[src/rtl/alu_muldiv_seq.sv]
// alu_muldiv_seq: iterative RV32M multiply/divide unit, one radix-2 step per cycle.
// Multiply is shift-add on operand magnitudes; divide is restoring shift-subtract.
// Sign correction is applied only when the final result is registered.
// Optional macro ALU_MULDIV_FASTPATH_EN: trivial requests (zero operands,
// divide-by-zero, signed overflow) skip CALC and go straight to DONE. The result
// is then presented right after the accepting edge.
module alu_muldiv_seq #(
    parameter int unsigned WIDTH = 32
) (
    input  logic             clk,
    input  logic             rst,
    input  logic             in_valid,
    output logic             in_ready,
    input  logic [2:0]       op,
    input  logic [WIDTH-1:0] a,
    input  logic [WIDTH-1:0] b,
    output logic             out_valid,
    input  logic             out_ready,
    output logic [WIDTH-1:0] result,
    output logic             busy
);

    localparam int unsigned CW = $clog2(WIDTH + 1);
    localparam int unsigned PW = 2 * WIDTH;
    localparam logic [CW-1:0]    CNT_LOAD = CW'(WIDTH);
    localparam logic [CW-1:0]    CNT_LAST = CW'(1);
    localparam logic [WIDTH-1:0] MIN_NEG  = {1'b1, {(WIDTH-1){1'b0}}};

    typedef enum logic [1:0] {S_IDLE, S_CALC, S_DONE} state_t;

    state_t r_state;
    state_t w_state_nxt;

    logic             r_in_ready;
    logic             r_out_valid;
    logic             r_busy;
    logic [WIDTH-1:0] r_result;

    logic [2:0]       r_op;
    logic [WIDTH-1:0] r_hi;      // product accumulator / partial remainder
    logic [WIDTH-1:0] r_lo;      // multiplier / dividend-then-quotient
    logic [WIDTH-1:0] r_b_mag;   // multiplicand / divisor magnitude
    logic             r_neg_q;   // negate product or quotient
    logic             r_neg_r;   // negate remainder (dividend sign)
    logic             r_div0;
    logic             r_ovf;
    logic [CW-1:0]    r_cnt;

    // Request decode: operand signedness, magnitudes and special cases
    logic             w_a_signed;
    logic             w_b_signed;
    logic             w_a_neg;
    logic             w_b_neg;
    logic [WIDTH-1:0] w_a_mag;
    logic [WIDTH-1:0] w_b_mag;
    logic             w_div0;
    logic             w_ovf;
    logic             w_fast;
    logic [WIDTH-1:0] w_fast_res;

    assign w_a_signed = op[2] ? ~op[0] : (op[1:0] != 2'b11);
    assign w_b_signed = op[2] ? ~op[0] : ~op[1];
    assign w_a_neg    = w_a_signed & a[WIDTH-1];
    assign w_b_neg    = w_b_signed & b[WIDTH-1];
    assign w_a_mag    = w_a_neg ? (~a + WIDTH'(1)) : a;
    assign w_b_mag    = w_b_neg ? (~b + WIDTH'(1)) : b;
    assign w_div0     = (b == '0);
    assign w_ovf      = op[2] & ~op[0] & (a == MIN_NEG) & (b == '1);

`ifdef ALU_MULDIV_FASTPATH_EN
    // Requests whose result is known without iterating
    always_comb begin
        w_fast     = 1'b0;
        w_fast_res = '0;
        if (!op[2]) begin
            w_fast = (a == '0) | (b == '0);
        end else if (w_div0) begin
            w_fast     = 1'b1;
            w_fast_res = op[1] ? a : '1;
        end else if (w_ovf) begin
            w_fast     = 1'b1;
            w_fast_res = op[1] ? '0 : MIN_NEG;
        end else begin
            w_fast = (a == '0);
        end
    end
`else
    assign w_fast     = 1'b0;
    assign w_fast_res = '0;
`endif

    // One radix-2 step of the selected operation
    logic [WIDTH:0]   w_sum;
    logic [WIDTH:0]   w_rem_sh;
    logic [WIDTH:0]   w_diff;
    logic             w_ge;
    logic [WIDTH-1:0] w_hi_nxt;
    logic [WIDTH-1:0] w_lo_nxt;

    assign w_sum    = {1'b0, r_hi} + (r_lo[0] ? {1'b0, r_b_mag} : '0);
    assign w_rem_sh = {r_hi, r_lo[WIDTH-1]};
    assign w_diff   = w_rem_sh - {1'b0, r_b_mag};
    // A zero divisor always "fits", which leaves the dividend as remainder
    assign w_ge     = ~w_diff[WIDTH] | r_div0;

    // Next accumulator contents for multiply or divide
    always_comb begin
        w_hi_nxt = w_sum[WIDTH:1];
        w_lo_nxt = {w_sum[0], r_lo[WIDTH-1:1]};
        if (r_op[2]) begin
            w_hi_nxt = w_ge ? w_diff[WIDTH-1:0] : w_rem_sh[WIDTH-1:0];
            w_lo_nxt = {r_lo[WIDTH-2:0], w_ge};
        end
    end

    // Sign correction and special-case override of the final step
    logic [PW-1:0]    w_prod;
    logic [WIDTH-1:0] w_quo;
    logic [WIDTH-1:0] w_rem;
    logic [WIDTH-1:0] w_final;

    always_comb begin
        w_prod  = {w_hi_nxt, w_lo_nxt};
        if (r_neg_q) begin
            w_prod = ~w_prod + PW'(1);
        end
        w_quo   = r_neg_q ? (~w_lo_nxt + WIDTH'(1)) : w_lo_nxt;
        w_rem   = r_neg_r ? (~w_hi_nxt + WIDTH'(1)) : w_hi_nxt;
        w_final = '0;
        if (!r_op[2]) begin
            w_final = (r_op[1:0] == 2'b00) ? w_prod[WIDTH-1:0] : w_prod[PW-1:WIDTH];
        end else if (r_div0) begin
            w_final = r_op[1] ? w_rem : '1;
        end else if (r_ovf) begin
            w_final = r_op[1] ? '0 : MIN_NEG;
        end else begin
            w_final = r_op[1] ? w_rem : w_quo;
        end
    end

    // State register and registered handshake/status outputs
    always_ff @(posedge clk or posedge rst) begin
        if (rst) begin
            r_state     <= S_IDLE;
            r_in_ready  <= 1'b1;
            r_out_valid <= 1'b0;
            r_busy      <= 1'b0;
        end else begin
            r_state     <= w_state_nxt;
            r_in_ready  <= (w_state_nxt == S_IDLE);
            r_out_valid <= (w_state_nxt == S_DONE);
            r_busy      <= (w_state_nxt != S_IDLE);
        end
    end

    // Next-state logic
    always_comb begin
        w_state_nxt = r_state;
        case (r_state)
            S_IDLE: begin
                if (in_valid) begin
                    w_state_nxt = w_fast ? S_DONE : S_CALC;
                end
            end
            S_CALC: begin
                if (r_cnt == CNT_LAST) begin
                    w_state_nxt = S_DONE;
                end
            end
            S_DONE: begin
                if (out_ready) begin
                    w_state_nxt = S_IDLE;
                end
            end
            default: w_state_nxt = S_IDLE;
        endcase
    end

    // Operand capture, iteration and result registers
    always_ff @(posedge clk or posedge rst) begin
        if (rst) begin
            r_op     <= '0;
            r_hi     <= '0;
            r_lo     <= '0;
            r_b_mag  <= '0;
            r_neg_q  <= 1'b0;
            r_neg_r  <= 1'b0;
            r_div0   <= 1'b0;
            r_ovf    <= 1'b0;
            r_cnt    <= '0;
            r_result <= '0;
        end else if (r_state == S_IDLE) begin
            if (in_valid) begin
                r_op    <= op;
                r_hi    <= '0;
                r_lo    <= w_a_mag;
                r_b_mag <= w_b_mag;
                r_neg_q <= w_a_neg ^ w_b_neg;
                r_neg_r <= w_a_neg;
                r_div0  <= w_div0;
                r_ovf   <= w_ovf;
                r_cnt   <= CNT_LOAD;
                if (w_fast) begin
                    r_result <= w_fast_res;
                end
            end
        end else if (r_state == S_CALC) begin
            r_hi  <= w_hi_nxt;
            r_lo  <= w_lo_nxt;
            r_cnt <= r_cnt - CW'(1);
            if (r_cnt == CNT_LAST) begin
                r_result <= w_final;
            end
        end
    end

    assign in_ready  = r_in_ready;
    assign out_valid = r_out_valid;
    assign busy      = r_busy;
    assign result    = r_result;

endmodule

[config.mk]
export PLATFORM = ihp-sg13g2
export DESIGN_NAME = alu_muldiv_seq
export DESIGN_NICKNAME = d
export VERILOG_FILES = /design/src/rtl/alu_muldiv_seq.sv
export SDC_FILE = /design/constraint.sdc
export NUM_CORES = 1
export LEC_CHECK = 0
export ABC_AREA = 1
export CAP_MARGIN = 20
export CORE_MARGIN = 25
export CORE_UTILIZATION = 65
export CTS_CLUSTER_DIAMETER = 50
export CTS_CLUSTER_SIZE = 4
export DETAILED_ROUTE_END_ITERATION = 10
export DONT_BUFFER_PORTS = 1
export HOLD_SLACK_MARGIN = 0.02
export PLACE_DENSITY = 0.82
export SETUP_SLACK_MARGIN = 0.1
export SLEW_MARGIN = 15
export SYNTH_ARGS = -nofsm -noshare
export SYNTH_HDL_FRONTEND = slang
export SYNTH_SLANG_ARGS = --single-unit
[constraint.sdc]
create_clock -name clk -period 4.35 [get_ports clk]
set_input_delay 1.305 -clock clk [delete_from_list [all_inputs] [get_ports clk]]
set_output_delay 1.305 -clock clk [all_outputs]
set_load 0.02 [all_outputs]
==> results.cfg, run 1 <==
[floorplan]
tap_cells = 0
io_pins = 106
core-area_mm2 = 0.0405
dieArea_mm2 = 0.0639
initial_core_util = 0.660
num_rows = 53
die_x_um = 253
die_height_um = 253

[placed_design]
gp_congestion = 0.523
dp_cells = 2419
numPortBuffers = 0
hpwlAfterDp_mm = 52.7
dpl_cell_area_mm2 = 0.0267

[clock_network]
tritoncts = built
clockRootBuffer = buf_8
cts_buffer_depth = 3
clkTransAtPathRegs_ps = 30
insertion_delay_ps = 390
holdBufCountCts = 0
htreeDepth = 5
cts.sinks = 145
cts-buffers-inserted = 49

[timing]
hold_slack_ps = 300
slew_viol_final = 0
hold_violations = 0
period_share = 0.943
finClkSkew_ps = 24.7
tightest_slew_ps = 507
finalCriticalPeriod_ps = 4100
setup_tns_ps = 0
drv_fanout = 1
max_slew_margin = 0.798
fmax_mhz = 244
setup_viol = 0
rsz0062_at_grt = yes

[route]
drt_iter0_markers = 1565
routed-via-count = 17000
finalWirelength_mm = 66.5
dr_wl_metal3_mm = 28.9
drt.antenna.violating_nets = 0
drc_errors = 0
wl_per_cell_um = 26.1
wl_metal4_mm = 6.31
drt-metal2-wl_mm = 31.0
via_per_inst = 6.67
first_pass_iters = 5

[synthesis]
syn_area_mm2 = 0.0267
yosys-top-cells-count = nand2_1, a21oi_1, o21ai_1, inv_1, nor2_1
yosys_warnings = 1
yosysTopAreaCell = dfrbpq_1
synth.avg_cell_area_um2 = 11.4
yosys-top-cells-area = dfrbpq_1, a21oi_1, o21ai_1, nand2_1, nor2_1
synth_ff_type = dfrbpq_1
seq_area_frac_synth = 0.266
syn-num-nets = 2411
netlist_instances = 2340
yosys_register_bits = 145
synth_top_area_frac = 0.266
ys_types = 35
synth_most_common_cell = nand2_1

[layout]
num_antenna_cells = 0
area_delta_synth_final_pct = 8.48
design_area_mm2 = 0.0290
final_layout_size_suffix_gt1_frac = 0.113
n_fill_cell = 2038
layout.nets = 2601
stdcell_count = 2543

[worst_setup_path]
endpoint_kind = flop
crit_fanout = 7
crit_start = r_b_mag[0]$_DFFE_PP0P_
reg2reg_from = r_b_mag[0]$_DFFE_PP0P_
critPathArrivalTime_ps = 4370
cpMaxStageDelayCell = dfrbpq_1
crit_top_cell = nand2_2
required_ps = 4620
start_kind = flop
critPathKind = reg -> reg
rrSetupSlack_ps = 250
max_stage_delay_ps = 190

[global_route]
overflow = 0
grt_pass1_vias = 15100
grt_pass1_wl_mm = 101
grt_use_total = 0.131
grt_antenna_before_repair = 0
grt_max_degree = 17

[status]
violations = fanout limit
outcome = finished with violations

[worst_hold_path]
hold_start = r_cnt[5]$_DFFE_PP0P_
min_path_type = reg -> reg

[flow_run]
cap_violations = 0
[cells in the final DEF (no fill, tap or decap), types with 15 or more instances in the layout]
cell type	instances
nand2_1	291
a21oi_1	284
inv_1	277
o21ai_1	271
buf_1	268
nor2_1	230
dfrbpq_1	142
nand3_1	134
xnor2_1	92
nand2_2	86
nand2b_1	60
nor3_1	42
buf_8	38
inv_2	34
a22oi_1	31
nor2_2	30
a21oi_2	30
nand3b_1	25
xor2_1	23
a21o_1	22
nor2b_1	20
buf_2	19
buf_16	16
nand4_1	15
[per-layer routing]
metal,up-vias,GRT usage,share of wire
Metal1,8127,-,-
Metal2,7749,0.326,0.47
Metal3,1046,0.205,0.43
Metal4,37,0.00372,0.095
Metal5,-,0.000800,0.0045
[metrics by stage]
stage / util / setup WS [ps]
after floorplan: - / 266
after global placement: 0.660 / -5.01
after detailed placement: 0.660 / -75.7
after CTS: 0.699 / 187
after global routing: 0.716 / -66.7
final: 0.716 / 247
[worst max-delay path, delay by kind of cell, from the launching register on]
family	cells	cell delay (ps)
AND/OR/NAND/NOR	35	2680
flip-flops	1	190
AO/OA/AOI/OAI	5	540
buffers and inverters	7	600
[layout make-up]
cell class              count  area [um^2]  area share
clock inverters            15         81.6     0.00282
flip-flops and latches    145         7110       0.245
multi-input cells        1738        16300       0.561
clock buffers              49         1500      0.0519
inverters                 298         1690      0.0585
repair buffers            298         2320      0.0801
[kinds of logic after synthesis]
| kind of cell | after synthesis | synth area share |
|---|---|---|
| buffers and inverters | 457 | 0.131 |
| multiplexers | 1 | 0.000679 |
| AND/OR/NAND/NOR | 981 | 0.312 |
| AO/OA/AOI/OAI | 641 | 0.228 |
| XOR/XNOR | 115 | 0.0625 |
| flip-flops | 145 | 0.266 |
[final timing paths]
check                                    endpoint  depth (start not counted)
hold reg to reg              r_cnt[5]$_DFFE_PP0P_                          1
max in group asynchronous      in_ready$_DFF_PP1_                          4
min in group asynchronous  r_b_mag[9]$_DFFE_PP0P_                          1
hold / removal               r_cnt[5]$_DFFE_PP0P_                          1
setup / recovery           result[30]$_DFFE_PP0P_                         47
setup reg to reg           result[30]$_DFFE_PP0P_                         47
[flip-flops by register name, indices dropped and copies added (netlist names), 3 cells and up]
name     cells
r_lo        32
r_op         3
r_cnt        6
r_hi        32
result      32
r_b_mag     32
[what timing repair did]
action,CTS,global route
setup endpoints to repair,0,41
resized for setup,0,55
setup buffers,0,60
Power of run 1 is left out: the tool's default activity adds up to more than one toggle a clock period on the data nets, which glitch-free logic cannot reach.
==> run 2, diff against run 1 <==
- CORE_MARGIN: 25 -> default
- CTS_BUF_LIST: default -> sg13g2_buf_2
==> results.cfg, run 2 (synthesized netlist as in run 1, its figures left out) <==
[status]
outcome = finished with violations
violations = fanout limit

[layout]
mostFrequentLayoutCell = nand2_1
area_delta_synth_final_pct = 4.84
stdcell_count = 2552
post-route-util = 0.692
layout_common_cells = nand2_1, buf_1, a21oi_1
final_layout_size_suffix_gt1_frac = 0.113
num_antenna_cells = 0
layout.nets = 2610

[route]
drc_errors = 0
first_pass_iters = 6
routed-via-count = 16800
drt_iter0_markers = 1453
dr_wl_metal3_mm = 28.0
wl_per_cell_um = 25.4
wl_metal4_mm = 6.50
drt.antenna.violating_nets = 0
finalWirelength_mm = 64.9
drt-metal2-wl_mm = 30.0
via_per_inst = 6.58

[worst_setup_path]
cpMaxStageDelayCell = a21oi_1
crit_fanout = 2
endpoint_kind = flop
timing.reg2reg.worst_path_depth = 44
required_ps = 4690
max_stage_delay_ps = 140
critPathKind = in -> reg
crit_top_cell = buf_1
start_kind = primary input
critPathArrivalTime_ps = 4640

[floorplan]
io_pins = 106
die_height_um = 238
tap_cells = 0
num_rows = 53
core-area_mm2 = 0.0405
die_x_um = 238
initial_core_util = 0.660
dieArea_mm2 = 0.0565

[clock_network]
clkTransAtPathRegs_ps = 70
clockRootBuffer = buf_2
cts_buffer_depth = 3
htreeDepth = 5
cts-buffers-inserted = 49
insertion_delay_ps = 460
tritoncts = built
cts.sinks = 145

[placed_design]
hpwlAfterDp_mm = 51.6
numPortBuffers = 0
gp_congestion = 0.545
dp_cells = 2395

[flow_run]
cap_violations = 0

[timing]
period_share = 0.989
max_slew_margin = 0.795
finalCriticalPeriod_ps = 4300
hold_violations = 0
drv_fanout = 1
rsz0062_at_grt = yes
slew_viol_final = 0
fmax_mhz = 232
finClkSkew_ps = 27.9
setup_viol = 0
tightest_slew_ps = 514

[worst_hold_path]
min_path_type = reg -> reg
hold_depth = 2

[global_route]
overflow = 0
grt_antenna_before_repair = 0
grt_pass1_wl_mm = 97.9
grt_pass1_vias = 15000
grt_max_degree = 17
grt_use_total = 0.143
## run 2: changes by cell type in the layout (fill, tap and decap cells not counted), moves of 5 or more
cell,previous run,this run
buf_8,38,5
a21oi_2,30,35
buf_1,268,283
a21oi_1,284,279
buf_2,19,62
buf_16,16,0
## run 2: final cells by class
type	count	area (um^2)
timing repair buffer	307	2380
multi-input combinational	1738	16300
clock inverter	15	81.6
clock buffer	49	445
sequential	145	7110
fill	2187	12500
inverter	298	1700
## run 2: layer usage
metal / global-route usage / part of all wire / up-vias
Metal5: 0.000786 / 0.0057 / -
Metal4: 0.00411 / 0.10 / 28
Metal3: 0.223 / 0.43 / 996
Metal2: 0.358 / 0.46 / 7659
Metal1: - / - / 8118
## run 2: critical path, delay by kind of cell
| family | cells | cell delay [ps] |
|---|---|---|
| buf+inv | 36 | 2460 |
| compound gates | 3 | 320 |
| simple gates | 6 | 540 |
## run 2: repair_timing
item,4_1_cts,5_1_grt
endpoints found under the setup margin,0,37
resized for setup,0,67
setup buffers,0,93
hold buffers,0,0
## run 2: worst paths after layout
| path | from | end | slack (ps) |
|---|---|---|---|
| max | a[2] | r_lo[9]$_DFFE_PP0P_ | 50 |
| min | r_hi[14]$_DFFE_PP0P_ | r_hi[14]$_DFFE_PP0P_ | 300 |
| max reg2reg | r_hi[0]$_DFFE_PP0P_ | result[30]$_DFFE_PP0P_ | 190 |
| min reg2reg | r_hi[14]$_DFFE_PP0P_ | r_hi[14]$_DFFE_PP0P_ | 300 |
| max in group asynchronous | rst | r_op[1]$_DFFE_PP0P_ | 2350 |
| min in group asynchronous | rst | r_hi[7]$_DFFE_PP0P_ | 1300 |
## run 2: per-stage QoR
stage                     TNS (ps)  setup WS [ps]  hold WS [ps]  instance area (um^2)
after CTS                        0            124           299                 27000
final                            0           46.2           301                 28000
after global routing          -743           -102           312                 28000
after detailed placement      -288          -97.0           282                 26500
after floorplan                  0            266           268                 26700
after global placement           0           10.5           281                 26500
Power of run 2 is left out for the same reason.
==> run 3, diff against run 2 <==
- clock period: 4.35 -> 4.5 ns (I/O delays scaled with it)
==> results.cfg, run 3 (synthesized netlist as in run 1, its figures left out) <==
[route]
first_pass_iters = 5
drt.antenna.violating_nets = 0
finalWirelength_mm = 63.1
via_per_inst = 6.56
wl_per_cell_um = 25.6
drc_errors = 0
routed-via-count = 16200
drt_iter0_markers = 1417

[clock_network]
insertion_delay_ps = 460
cts_buffer_depth = 3
cts-buffers-inserted = 49
tritoncts = built
clkTransAtPathRegs_ps = 80
clockRootBuffer = buf_2
cts.sinks = 145
holdBufCountCts = 0
htreeDepth = 5

[timing]
drv_fanout = 1
hold_violations = 0
rsz0062_at_grt = yes
setup_viol = 0
tightest_slew_ps = 461
finClkSkew_ps = 33.0
slew_viol_final = 0
fmax_mhz = 239
finalCriticalPeriod_ps = 4180
max_slew_margin = 0.816
period_share = 0.929

[placed_design]
hpwlAfterDp_mm = 51.5
gp_congestion = 0.536
numPortBuffers = 0
dp_cells = 2372

[flow_run]
cap_violations = 0

[worst_setup_path]
required_ps = 4820
critPathBufInv = 7
crit_start = r_b_mag[1]$_DFFE_PP0P_
worstReg2RegEnd = result[30]$_DFFE_PP0P_
max_stage_delay_ps = 210
rrSetupSlack_ps = 320
critical-path-top-delay-family = simple AND/OR/NAND/NOR gates
reg2reg_from = r_b_mag[1]$_DFFE_PP0P_
timing.reg2reg.worst_path_depth = 48
critPathArrivalTime_ps = 4500
cpMaxStageDelayCell = dfrbpq_1
endpoint_kind = flop
critPathKind = reg -> reg
crit_top_cell = nand2_2
start_kind = flop
crit_fanout = 6

[floorplan]
core-area_mm2 = 0.0405
io_pins = 106
die_height_um = 238
num_rows = 53
dieArea_mm2 = 0.0565
tap_cells = 0
initial_core_util = 0.660
die_x_um = 238

[layout]
layout.nets = 2529
num_antenna_cells = 0
mostFrequentLayoutCell = nand2_1
n_fill_cell = 2216
final_layout_size_suffix_gt1_frac = 0.104
area_delta_synth_final_pct = 2.06
layout_common_cells = nand2_1, a21oi_1, inv_1
stdcell_count = 2471

[worst_hold_path]
hold_depth = 2
hold_end = r_lo[29]$_DFFE_PP0P_
hold_start = r_lo[29]$_DFFE_PP0P_
min_path_type = reg -> reg

[global_route]
grt_antenna_before_repair = 0
grt_use_metal3 = 0.225
grt_pass1_wl_mm = 97.2
metal2_usage = 0.352
overflow = 0
grt_use_total = 0.142
metal4_usage = 0.00548
busiest_layer = Metal2
grt_max_degree = 17
grt_pass1_vias = 14900

[status]
violations = fanout limit
outcome = finished with violations
## run 3: cell count changes in the layout (fill, tap and decap cells not counted), moves of 3 or more
cell,previous run,this run
buf_1,283,212
a21oi_1,279,288
a21oi_2,35,26
buf_2,62,53
nor2_1,228,233
nor2_2,32,27
buf_8,5,1
buf_4,6,9
## run 3: worst max-delay path by stage
stage,endpoint,slack (ps),cells past startpoint
after global routing,result[28]$_DFFE_PP0P_,60,44
after CTS,result[28]$_DFFE_PP0P_,140,42
final,result[30]$_DFFE_PP0P_,320,48
after global placement,r_ovf$_DFFE_PP0P_,80,42
after floorplan,r_ovf$_DFFE_PP0P_,370,42
after detailed placement,r_ovf$_DFFE_PP0P_,-60,42
## run 3: layout make-up
class	count	area, um^2	share of cell area
flip-flops and latches	145	7110	0.261
inverters	298	1690	0.0620
clock buffers	49	445	0.0163
multi-input cells	1738	16200	0.595
repair buffers	226	1730	0.0634
clock inverters	15	81.6	0.00299
## run 3: layer usage
| layer | part of all wire | wire, um | up-vias |
|---|---|---|---|
| Metal3 | 0.44 | 27700 | 784 |
| Metal5 | 0.0019 | 120 | - |
| Metal2 | 0.48 | 30400 | 7434 |
| Metal4 | 0.078 | 4940 | 16 |
| Metal1 | - | - | 7968 |
## run 3: worst register-to-register path: cells and delay by family (launching register included)
kind,cells,stage delay (ps)
simple gates,38,2750
buf+inv,7,640
compound gates,3,470
flops,1,210
## run 3: repair_timing
item | CTS | global route
setup buffers | 0 | 35
gates resized for setup | 0 | 36
endpoints found under the setup margin | 0 | 31
## run 3: per-stage QoR
step / cell area, um^2 / TNS [ps] / setup slack, ps / util / hold WS, ps
global placement: 26300 / 0 / 78.3 / 0.649 / 281
floorplan: 26700 / 0 / 371 / - / 268
CTS: 26800 / 0 / 137 / 0.662 / 306
detailed placement: 26300 / -71.7 / -64.5 / 0.649 / 289
global route: 27300 / 0 / 60.9 / 0.673 / 320
finish: 27300 / 0 / 319 / 0.673 / 309
Power of run 3 is left out for the same reason.
